$ cat src/rtl/display_port_if.sv
// Processor-to-display write port bundle: write strobe/data with ready, plus the
// saturated display value, its overflow flag and the reload pulse.
interface display_port_if;
  logic               wr_en;
  logic signed [15:0] wr_data;
  logic               wr_ready;
  logic signed [13:0] disp_value;
  logic               ovf;
  logic               upd;

  // Processor side drives the write, observes readiness and the display.
  modport master (
    output wr_en, wr_data,
    input  wr_ready, disp_value, ovf, upd
  );

  // Display port side.
  modport slave (
    input  wr_en, wr_data,
    output wr_ready, disp_value, ovf, upd
  );
endinterface

$ cat src/rtl/display_port.sv
// Rate-limited, saturating output port between a processor and a signed 14-bit
// display input. Every committed value is held for at least HOLD_CYCLES cycles.
// A single write arriving during the hold waits in a one-entry pending slot.
// Values are clamped to +/-8191, so -8192 is never presented downstream.
module display_port #(
  parameter int unsigned HOLD_CYCLES = 50000
) (
  input logic           clk,
  input logic           rst_n,
  display_port_if.slave bus
);

  localparam int unsigned CW = 20;
  localparam logic [CW-1:0] RELOAD = CW'(HOLD_CYCLES - 1);
  localparam logic signed [15:0] SAT_MAX = 16'sd8191;
  localparam logic signed [15:0] SAT_MIN = -16'sd8191;

  typedef enum logic {IDLE, HOLD} state_t;

  typedef struct packed {
    logic               ovf;
    logic signed [13:0] val;
  } sat_t;

  state_t             r_state;
  logic [CW-1:0]      r_cnt;
  logic               r_pend_valid;
  logic signed [15:0] r_pend_data;
  logic signed [13:0] r_disp;
  logic               r_ovf;
  logic               r_upd;

  logic               w_ready;
  logic               w_accept;
  logic               w_commit;
  logic signed [15:0] w_commit_data;
  sat_t               w_sat;

  // Clamp to the symmetric range; the asymmetric -8192 is folded to -8191.
  function automatic sat_t saturate(input logic signed [15:0] d);
    sat_t s;
    if (d > SAT_MAX) begin
      s.ovf = 1'b1;
      s.val = 14'sd8191;
    end else if (d < SAT_MIN) begin
      s.ovf = 1'b1;
      s.val = -14'sd8191;
    end else begin
      s.ovf = 1'b0;
      s.val = d[13:0];
    end
    return s;
  endfunction

  // The slot is always empty in IDLE, so readiness depends only on the slot.
  assign w_ready  = ~r_pend_valid;
  assign w_accept = bus.wr_en & w_ready;
  assign w_sat    = saturate(w_commit_data);

  // Decide whether a commit happens this cycle and which value it takes.
  always_comb begin
    // NOTE: every output gets a default first so no path leaves it unassigned,
    // which would otherwise infer a latch.
    w_commit      = 1'b0;
    w_commit_data = bus.wr_data;
    case (r_state)
      IDLE: w_commit = w_accept;
      HOLD: begin
        if (r_cnt == '0) begin
          if (r_pend_valid) begin
            w_commit      = 1'b1;
            w_commit_data = r_pend_data;
          end else begin
            w_commit = w_accept;
          end
        end
      end
      default: w_commit = 1'b0;
    endcase
  end

  // Hold FSM with registered display outputs and the pending slot.
  always_ff @(posedge clk or negedge rst_n) begin
    // NOTE: sequential state uses non-blocking assignments so every register
    // samples pre-edge values regardless of statement order.
    if (!rst_n) begin
      r_state      <= IDLE;
      r_cnt        <= '0;
      r_pend_valid <= 1'b0;
      // NOTE: the slot data is cleared too; it is a single register, so reset
      // is cheap and keeps a discarded write from lingering anywhere.
      r_pend_data  <= '0;
      r_disp       <= '0;
      r_ovf        <= 1'b0;
      r_upd        <= 1'b0;
    end else begin
      r_upd <= w_commit;
      if (w_commit) begin
        r_disp <= w_sat.val;
        r_ovf  <= w_sat.ovf;
      end
      case (r_state)
        IDLE: begin
          if (w_accept) begin
            r_cnt   <= RELOAD;
            r_state <= HOLD;
          end
        end
        HOLD: begin
          if (r_cnt != '0) begin
            r_cnt <= r_cnt - CW'(1);
            if (w_accept) begin
              r_pend_valid <= 1'b1;
              r_pend_data  <= bus.wr_data;
            end
          end else if (r_pend_valid) begin
            r_pend_valid <= 1'b0;
            r_cnt        <= RELOAD;
          end else if (w_accept) begin
            r_cnt <= RELOAD;
          end else begin
            r_state <= IDLE;
          end
        end
        default: r_state <= IDLE;
      endcase
    end
  end

  assign bus.wr_ready   = w_ready;
  assign bus.disp_value = r_disp;
  assign bus.ovf        = r_ovf;
  assign bus.upd        = r_upd;

endmodule

$ cat src/flat_wrapper.sv
// flat-port wrapper written by rule: the top's interface ports become plain ports
module display_port_flat 
#(
  parameter int unsigned HOLD_CYCLES = 50000
)
  (clk, rst_n, bus_wr_en, bus_wr_data, bus_wr_ready, bus_disp_value, bus_ovf, bus_upd);
  display_port_if bus_i ();
  input logic clk;
  input logic rst_n;
  input wire logic [$bits(bus_i.wr_en)-1:0] bus_wr_en;
  input wire logic [$bits(bus_i.wr_data)-1:0] bus_wr_data;
  output wire logic [$bits(bus_i.wr_ready)-1:0] bus_wr_ready;
  output wire logic [$bits(bus_i.disp_value)-1:0] bus_disp_value;
  output wire logic [$bits(bus_i.ovf)-1:0] bus_ovf;
  output wire logic [$bits(bus_i.upd)-1:0] bus_upd;
  assign bus_i.wr_en = bus_wr_en;
  assign bus_i.wr_data = bus_wr_data;
  assign bus_wr_ready = bus_i.wr_ready;
  assign bus_disp_value = bus_i.disp_value;
  assign bus_ovf = bus_i.ovf;
  assign bus_upd = bus_i.upd;
  display_port #(.HOLD_CYCLES(HOLD_CYCLES)) u_core (.clk(clk), .rst_n(rst_n), .bus(bus_i));
endmodule
$ cat config.mk
export PLATFORM = asap7
export DESIGN_NAME = display_port_flat
export DESIGN_NICKNAME = d
export VERILOG_FILES = /design/src/rtl/display_port_if.sv /design/src/rtl/display_port.sv /design/src/flat_wrapper.sv
export SDC_FILE = /design/constraint.sdc
export NUM_CORES = 1
export LEC_CHECK = 0
export BUFFER_PORTS_ARGS = -buffer_cell BUFx3_ASAP7_75t_R
export CORE_AREA = 1 1 10.4 10.6
export CORNER = BC
export CTS_CLUSTER_DIAMETER = 40
export DETAILED_ROUTE_END_ITERATION = 8
export DIE_AREA = 0 0 11.4 11.6
export GPL_TIMING_DRIVEN = 0
export PLACE_DENSITY = 0.8
export SLEW_MARGIN = 0
export SYNTH_ARGS = -nofsm -noshare
export SYNTH_HDL_FRONTEND = slang
export SYNTH_SLANG_ARGS = --single-unit
export TNS_END_PERCENT = 30
$ cat constraint.sdc
# times in ps, capacitances in fF
create_clock -name clk -period 230 [get_ports clk]
set_input_delay 34.5 -clock clk [delete_from_list [all_inputs] [get_ports clk]]
set_output_delay 34.5 -clock clk [all_outputs]
set_load 1 [all_outputs]
==> impl_metrics.tcl, run 1 <==
set metrics [dict create \
    via_per_inst 6.69 \
    worst_slack_ps -12.7 \
    drive_gt1_frac 0.341 \
    grt_max_degree 55 \
    critical_path.endpoint_type "register" \
    finalMaxSlewViolations 0 \
    hp-class "input port to asynchronous set/reset pin" \
    timing.final.crit_share 1.06 \
    dieArea_um2 132 \
    drtAntennaViolNets 0 \
    critPathLaunchType "register" \
    wire_per_inst_um 1.81 \
    fillers 472 \
    dp_slack_ps -35.2 \
    ys_async_sr_fraction 1.00 \
    gp_congestion 0.563 \
    clkSlewWorstSetupHoldPaths_ps 34 \
    syn_area_per_cell_um2 0.148 \
    rsz0062_at_grt "yes" \
    ios 36 \
    crit_fanout 5 \
    ys_seq_area_frac 0.456 \
    die-width_um 11.4 \
    setup_viol 16 \
    outcome "finished with violations" \
    cts_max_path_buffers 2 \
    skew_ps 4.87 \
    crit_required_ps 260 \
    drc 0 \
    cts_max_level 2 \
    post-dp-hpwl_um 644 \
    cts_inserted_buffers 5 \
    port_buffers 35 \
    arrival_ps 273 \
    layout_min_cycle_time_ps 243 \
    max_freq_mhz 4120 \
    overflow 0 \
    grt_pass1_wl_um 1460 \
    antenna_cells 0 \
    wirelength_um 916 \
    grt_pass1_vias 3082 \
    violations "negative hold slack, negative setup slack" \
    tritoncts "done" \
    core-area_um2 88.3 \
    cts_sinks 54 \
    power.total_uw 518 \
    rows 35 \
    die_h_um 11.6 \
    p_leak_nw 36.4 \
    tightest_slew_ps 139 \
    hold_ws_ps -1.49 \
    path_class "register to register" \
    nNetsFinal 455 \
    synth-main-ff-cell "DFFASRHQNx1" \
    syn_to_final_growth_pct 26.6 \
    power_per_cell_area_nw_per_um2 9110 \
    ir_drop_v 0.00287 \
    clkLatencyLatePin_ps 44 \
    initial_core_util 0.508 \
    syn-cell-area_um2 44.9 \
    ys_types 38 \
    maxCapViolations 0 \
    cts-root-buf "BUFx2" \
    slew_headroom 0.566 \
    first_iter_violations 50 \
    synth_cells 304 \
    ys_ff_latch 54 \
    drt-pass1-iter-count 4 \
    grtUsageTotal 0.0832 \
    hold_violations 1 \
    vias 3394 \
    ys_warn_count 1 \
]
critical path, stage by stage (launching register included):
cell and delay, ps:
DFFASRHQNx1 55, AND4x2 36, AND2x4 20, NAND3x2 11, AO21x2 23, OR3x1 26, BUFx3 17, OA211x2 27
OAI22x1 11
metal layers:
metal  routed length, µm  track usage  vias to the layer above
M1                     -            -                     1275
M2                   308        0.186                     1856
M3                   485        0.181                      232
M4                    88       0.0154                       31
M5                    33       0.0221                        0
M6                     0            0                        0
M7                     0            0                        -
power by group:
group	switching (mW)	internal [mW]
Combinational	0.0293	0.0186
Sequential	0	0.264
Clock	0.114	0.0920
final cells by class:
| cell class | instances | area, µm² | share of cell area |
|---|---|---|---|
| repair buffers | 75 | 6.47 | 0.114 |
| plain buffers | 11 | 1.12 | 0.0198 |
| well taps | 70 | 2.04 | 0.0359 |
| flip-flops and latches | 54 | 20.5 | 0.360 |
| multi-input cells | 203 | 22.0 | 0.388 |
| tie cells | 54 | 2.36 | 0.0416 |
| clock buffers | 7 | 0.831 | 0.0146 |
| clock inverters | 1 | 0.0729 | 0.00128 |
| inverters | 32 | 1.43 | 0.0251 |
flip-flops by register name (all words and copies together) (netlist names):
register / count
u_core.r_state: 1
u_core.bus.upd: 1
u_core.r_cnt: 20
u_core.bus.ovf: 1
u_core.r_pend_data: 16
u_core.r_pend_valid: 1
u_core.bus.disp_value: 14
cell usage after synthesis, types with 2 or more instances:
| cell type | number | area (µm²) |
|---|---|---|
| NAND2x1 | 19 | 1.66 |
| OAI22x1 | 8 | 1.17 |
| INVx1 | 31 | 1.36 |
| AND4x1 | 11 | 1.12 |
| NOR3x1 | 3 | 0.481 |
| AO21x1 | 30 | 2.62 |
| NOR2x1 | 21 | 1.84 |
| AO32x1 | 2 | 0.233 |
| XOR2x2 | 3 | 0.481 |
| AOI22x1 | 5 | 0.729 |
| OAI21x1 | 8 | 0.933 |
| BUFx2 | 8 | 0.583 |
| NAND3x1 | 3 | 0.481 |
| BUFx3 | 2 | 0.175 |
| OR4x1 | 3 | 0.306 |
| AND3x4 | 2 | 0.408 |
| OA211x2 | 11 | 1.28 |
| AND5x1 | 2 | 0.233 |
| OA21x2 | 10 | 1.02 |
| OR3x1 | 7 | 0.612 |
| OR2x2 | 5 | 0.437 |
| DFFASRHQNx1 | 54 | 20.5 |
| BUFx6f | 3 | 0.437 |
| AO221x1 | 5 | 0.729 |
| AND3x1 | 21 | 1.84 |
| AOI21x1 | 7 | 0.816 |
| AND2x2 | 9 | 0.787 |
through the flow:
| step | utilization | cell area (µm²) | instances | setup TNS [ps] |
|---|---|---|---|---|
| floorplan | - | 47.3 | 357 | -195 |
| global placement | 0.593 | 52.4 | 462 | -501 |
| detailed placement | 0.593 | 52.4 | 462 | -563 |
| CTS | 0.628 | 55.5 | 494 | -172 |
| global route | 0.644 | 56.8 | 507 | -193 |
| finish | 0.644 | 56.8 | 507 | -116 |
timing repair:
item	4_1_cts	5_1_grt
setup endpoints to repair	36	29
setup buffers	25	8
gates cloned	1	0
endpoints found under the hold margin	0	6
hold buffers	0	6
gates resized for setup	11	5
pin swaps	8	7
cells in the final DEF, fill, tap and decap left out, types with 2 or more instances in the layout:
| master | instances |
|---|---|
| AND3x4 | 3 |
| TIEHIx1 | 54 |
| BUFx12 | 2 |
| AO21x1 | 30 |
| BUFx3 | 73 |
| NOR3x1 | 3 |
| NAND3x1 | 3 |
| AO32x1 | 2 |
| INVx2 | 2 |
| XOR2x2 | 3 |
| OAI21x1 | 8 |
| OR3x1 | 7 |
| OA211x2 | 11 |
| AND3x1 | 19 |
| OR4x1 | 3 |
| AO221x1 | 5 |
| NAND2x1 | 19 |
| AND2x2 | 8 |
| BUFx6f | 3 |
| DFFASRHQNx1 | 54 |
| INVx1 | 30 |
| OR2x2 | 5 |
| AOI21x1 | 7 |
| AOI22x1 | 5 |
| NOR2x1 | 21 |
| AND4x1 | 9 |
| BUFx2 | 14 |
| AND4x2 | 3 |
| OA21x2 | 10 |
| OAI22x1 | 8 |
| AND2x4 | 2 |
worst paths after layout:
kind	from	to	slack, ps	cells after the start
max	u_core.r_cnt[7]	u_core.bus.disp_value[4]	-13	8
min	rst_n	u_core.bus.upd	-1	1
max reg2reg	u_core.r_cnt[7]	u_core.bus.disp_value[4]	-13	8
min reg2reg	u_core.bus.disp_value[0]	u_core.bus.disp_value[0]	38	1
max in group asynchronous	rst_n	u_core.r_pend_data[8]	191	1
min in group clk	bus_wr_data[7]	u_core.r_pend_data[7]	3	2
logic make-up (layout without fill, tap and decap cells):
logic type / count (synthesis) / in the layout / synth area share
other cells: 1 / 54 / 0.000975
buf+inv: 46 / 126 / 0.0608
compound gates: 89 / 89 / 0.225
simple gates: 110 / 110 / 0.243
flops: 54 / 54 / 0.456
xor+xnor: 4 / 4 / 0.0143
(Power assumes the default switching activity.)
==> run 2: changes to the inputs <==
Settings changed: CORE_AREA 1 1 10.4 10.6 to 1 1 10.5 10.7, DIE_AREA 0 0 11.4 11.6 to 0 0 11.5 11.7, PLACE_DENSITY 0.8 to 0.79.
==> impl_metrics.tcl, run 2 (synthesized netlist as in run 1, its figures left out) <==
set metrics [dict create \
    port_buffers 35 \
    crit_fanout 5 \
    syn_to_final_growth_pct 28.2 \
    overflow 0 \
    vias 3386 \
    drtAntennaViolNets 0 \
    skew_ps 5.08 \
    critical_path.endpoint_type "register" \
    cts_sinks 54 \
    power_per_cell_area_nw_per_um2 8250 \
    cts_max_path_buffers 2 \
    antenna_cells 0 \
    nNetsFinal 461 \
    violations "negative setup slack" \
    drive_gt1_frac 0.354 \
    reg2reg_slack_ps -12 \
    finalNonFillerCells 513 \
    drc 0 \
    layout_commonest_cell "BUFx3" \
    ir_drop_v 0.00287 \
    maxCapViolations 0 \
    grt_pass1_vias 3036 \
    timing.final.crit_share 1.05 \
    largest-register "u_core.r_cnt" \
    wire_per_inst_um 1.77 \
    critPathLaunchType "register" \
    gp_congestion 0.544 \
    finalMaxSlewViolations 0 \
    postPlaceCellArea_um2 52.4 \
    first_iter_violations 90 \
    die-width_um 11.5 \
    worst_slack_ps -12.5 \
    grt_max_degree 55 \
    cts_max_level 2 \
    cts_inserted_buffers 5 \
    power.total_uw 474 \
    tightest_slew_ps 131 \
    rsz0062_at_grt "yes" \
    path_class "register to register" \
    rows 35 \
    ios 36 \
    reg2reg_from "u_core.r_cnt[13]" \
    die_h_um 11.7 \
    dieArea_um2 135 \
    r2r_cells 8 \
    outcome "finished with violations" \
    p_leak_nw 36.9 \
    grt_pass1_wl_um 1460 \
    via_per_inst 6.60 \
    hp-class "input port to asynchronous set/reset pin" \
    setup_viol 18 \
    arrival_ps 274 \
    wirelength_um 909 \
    rr_endpoint "u_core.bus.disp_value[9]" \
    max_freq_mhz 4120 \
    hold_violations 0 \
    clkLatencyLatePin_ps 45 \
    post-dp-hpwl_um 627 \
    grtUsageTotal 0.0830 \
    slew_headroom 0.589 \
    dp.cells 462 \
    fin_area_um2 57.5 \
    layout_common_cells "69 x BUFx3, 54 x DFFASRHQNx1, 54 x TIEHIx1" \
    drt-pass1-iter-count 4 \
    largest_reg_flops 20 \
    clkSlewWorstSetupHoldPaths_ps 37 \
    initial_core_util 0.503 \
    crit_required_ps 261 \
    core-area_um2 89.3 \
    tritoncts "done" \
    hold_ws_ps 2.71 \
    setup_tns_ps -151 \
    layout_min_cycle_time_ps 242 \
    cts-root-buf "BUFx2" \
]
-- run 2: changes by cell type in the layout (fill, tap and decap cells not counted), moves of 2 or more --
cell and delta:
BUFx12 -2, BUFx2 +4, BUFx3 -4, INVx4 +2, BUFx6f +6
-- run 2: area by class of cell --
type / instances / area, µm²
Clock inverter: 3 / 0.248
Tap cell: 70 / 2.04
Buffer: 13 / 1.55
Tie cell: 54 / 2.36
Clock buffer: 5 / 0.365
Sequential cell: 54 / 20.5
Fill cell: 457 / 31.8
Timing Repair Buffer: 79 / 6.87
Inverter: 32 / 1.41
Multi-Input combinational cell: 203 / 22.2
-- run 2: what timing repair did --
action,in CTS,in global routing
endpoints found under the hold margin,3,8
gates resized for setup,14,8
setup buffers,26,6
pin swaps,17,15
hold buffers,3,8
endpoints found under the setup margin,37,32
cloned,1,0
-- run 2: worst max path at each step --
stage	from	endpoint	slack [ps]	depth (start not counted)
after floorplan	u_core.r_cnt[12]	u_core.bus.disp_value[1]	-19	9
after global placement	u_core.r_cnt[12]	u_core.bus.disp_value[1]	-34	9
after detailed placement	u_core.r_cnt[12]	u_core.bus.disp_value[9]	-35	8
after CTS	u_core.r_cnt[13]	u_core.bus.disp_value[9]	-12	8
after global routing	u_core.r_cnt[13]	u_core.bus.disp_value[9]	-14	8
final	u_core.r_cnt[13]	u_core.bus.disp_value[9]	-12	8
-- run 2: power breakdown --
part           internal (mW)  leakage [nW]  switching (mW)  total, mW
logic                 0.0219          30.0          0.0308     0.0527
clock network         0.0390         0.397           0.119      0.158
registers              0.264          6.49               0      0.264
total                  0.325          36.9           0.150      0.474
-- run 2: critical path: stages, from the launching register on --
cell and delay [ps]:
DFFASRHQNx1 55, AND4x2 31, AND3x4 25, AND3x4 22, NOR3x1 8, OR3x1 27, BUFx3 18, OA211x2 28
OAI22x1 11
-- run 2: stage by stage --
| step | worst slack, ps | util |
|---|---|---|
| 2_1_floorplan | -18.9 | - |
| 3_3_place_gp | -33.7 | 0.587 |
| 3_5_place_dp | -35.1 | 0.587 |
| 4_1_cts | -11.6 | 0.624 |
| 5_1_grt | -14.1 | 0.644 |
| 6_report | -12.5 | 0.644 |
-- run 2: metal layers --
layer / routed length [µm] / GRT usage
M2: 336 / 0.203
M3: 440 / 0.162
M4: 97 / 0.0156
M5: 34 / 0.0276
M6: 0 / 0
M7: 0 / 0
==> run 3: changes to the inputs <==
Settings changed: HOLD_SLACK_MARGIN from default to 12.0.
==> impl_metrics.tcl, run 3 (synthesized netlist as in run 1, its figures left out) <==
set metrics [dict create \
    grt_pass1_wl_um 1490 \
    ios 36 \
    cts_sinks 54 \
    hold_violations 0 \
    drtAntennaViolNets 0 \
    layout_commonest_cell "BUFx3" \
    power.total_uw 481 \
    skew_ps 5.68 \
    worst_path_most_repeated_cell "AND3x4" \
    wirelength_um 921 \
    crit_slowest_cell "DFFASRHQNx1" \
    first_iter_violations 93 \
    m4_length_um 94 \
    power_per_cell_area_nw_per_um2 8180 \
    max_freq_mhz 4110 \
    cts_max_level 2 \
    drt-pass1-iter-count 4 \
    slew_headroom 0.609 \
    dp_slack_ps -35.1 \
    crit_fanout 5 \
    layout_common_cells "70 x BUFx3, 54 x DFFASRHQNx1, 54 x TIEHIx1" \
    nNetsFinal 478 \
    overflow 0 \
    hp-class "input port to asynchronous set/reset pin" \
    hold_ws_ps 14.5 \
    violations "negative setup slack" \
    critical_path.endpoint_type "register" \
    layout_min_cycle_time_ps 243 \
    via_per_inst 6.63 \
    largest_reg_flops 20 \
    m2_length_um 340 \
    crit_chain "AND4x2, AND3x4, AND3x4, NOR3x1, OR3x1, BUFx3, OA211x2, OAI22x1" \
    finalMaxSlewViolations 0 \
    timing.final.crit_share 1.06 \
    cts_inserted_buffers 5 \
    vias 3515 \
    m4_usage 0.0147 \
    arrival_ps 274 \
    setup_viol 19 \
    fin_area_um2 58.8 \
    core-area_um2 89.3 \
    rows 35 \
    antenna_cells 0 \
    fin_util 0.659 \
    m3_usage 0.167 \
    tightest_slew_ps 125 \
    worst_slack_ps -13.0 \
    postPlaceCellArea_um2 52.4 \
    maxCapViolations 0 \
    reg2reg_slack_ps -13 \
    cp_top_family "simple AND/OR/NAND/NOR gates" \
    outcome "finished with violations" \
    syn_to_final_growth_pct 31.1 \
    crit_required_ps 261 \
    tritoncts "done" \
    wire_per_inst_um 1.74 \
    p_leak_nw 37.7 \
    drive_gt1_frac 0.378 \
    grt_pass1_vias 3099 \
    clkLatencyLatePin_ps 45 \
    largest-register "u_core.r_cnt" \
    busiest_layer "M2" \
    grt_max_degree 55 \
    route.m3.wl_um 453 \
    initial_core_util 0.503 \
    post-dp-hpwl_um 627 \
    dieArea_um2 135 \
    gp_congestion 0.544 \
    critPathLaunchType "register" \
    max_stage_delay_ps 55 \
    clkSlewWorstSetupHoldPaths_ps 38 \
    gr-usage-m2 0.206 \
    ir_drop_v 0.00290 \
    cts_max_path_buffers 2 \
    cts-root-buf "BUFx2" \
    worst-path-buf-inv 1 \
    drc 0 \
    grtUsageTotal 0.0844 \
    die_h_um 11.7 \
    die-width_um 11.5 \
    port_buffers 35 \
    rsz0062_at_grt "yes" \
    path_class "register to register" \
]
==> run 3: cell count changes in the layout (fill, tap and decap cells not counted), sizes merged <==
cell / previous run / this run
BUF: 97 / 114
==> run 3: repair_timing <==
action / 4_1_cts / 5_1_grt
cloned: 1 / 0
setup buffers: 26 / 6
hold buffers: 20 / 8
pin swaps: 17 / 15
endpoints found under the hold margin: 70 / 8
gates resized for setup: 14 / 10
setup endpoints to repair: 37 / 33
==> run 3: metal layers <==
layer / share of wire / up-vias
M1: - / 1321
M2: 0.37 / 1927
M3: 0.49 / 236
M4: 0.10 / 31
M5: 0.036 / 0
M6: 0 / 0
M7: 0 / -
==> run 3: final cells by class <==
class                   instances  area, µm²
multi-input cells             203       22.3
well taps                      70       2.04
clock inverters                 3      0.248
clock buffers                   5      0.365
fillers                       456       30.5
inverters                      32       1.41
plain buffers                  13       1.56
repair buffers                 96       8.11
flip-flops and latches         54       20.5
tie cells                      54       2.36
==> run 3: path summary, 6_finish.rpt <==
kind	start	to	depth (start not counted)
min in group clk	bus_wr_en	u_core.r_pend_valid	4
worst min register to register	u_core.bus.ovf	u_core.bus.ovf	1
max in group asynchronous	rst_n	u_core.r_cnt[18]	2
worst min-delay path	rst_n	u_core.r_pend_data[12]	2
worst max register to register	u_core.r_cnt[13]	u_core.bus.disp_value[9]	8
worst max-delay path	u_core.r_cnt[13]	u_core.bus.disp_value[9]	8
==> run 3: stage by stage <==
step	setup TNS (ps)	instances
floorplan	-195	357
global placement	-494	462
detailed placement	-551	462
CTS	-136	516
global route	-203	530
finish	-165	530
==> run 3: where the power goes <==
| part | switching [mW] | internal, mW |
|---|---|---|
| registers | 0 | 0.264 |
| logic | 0.0325 | 0.0266 |
| clock network | 0.119 | 0.0391 |
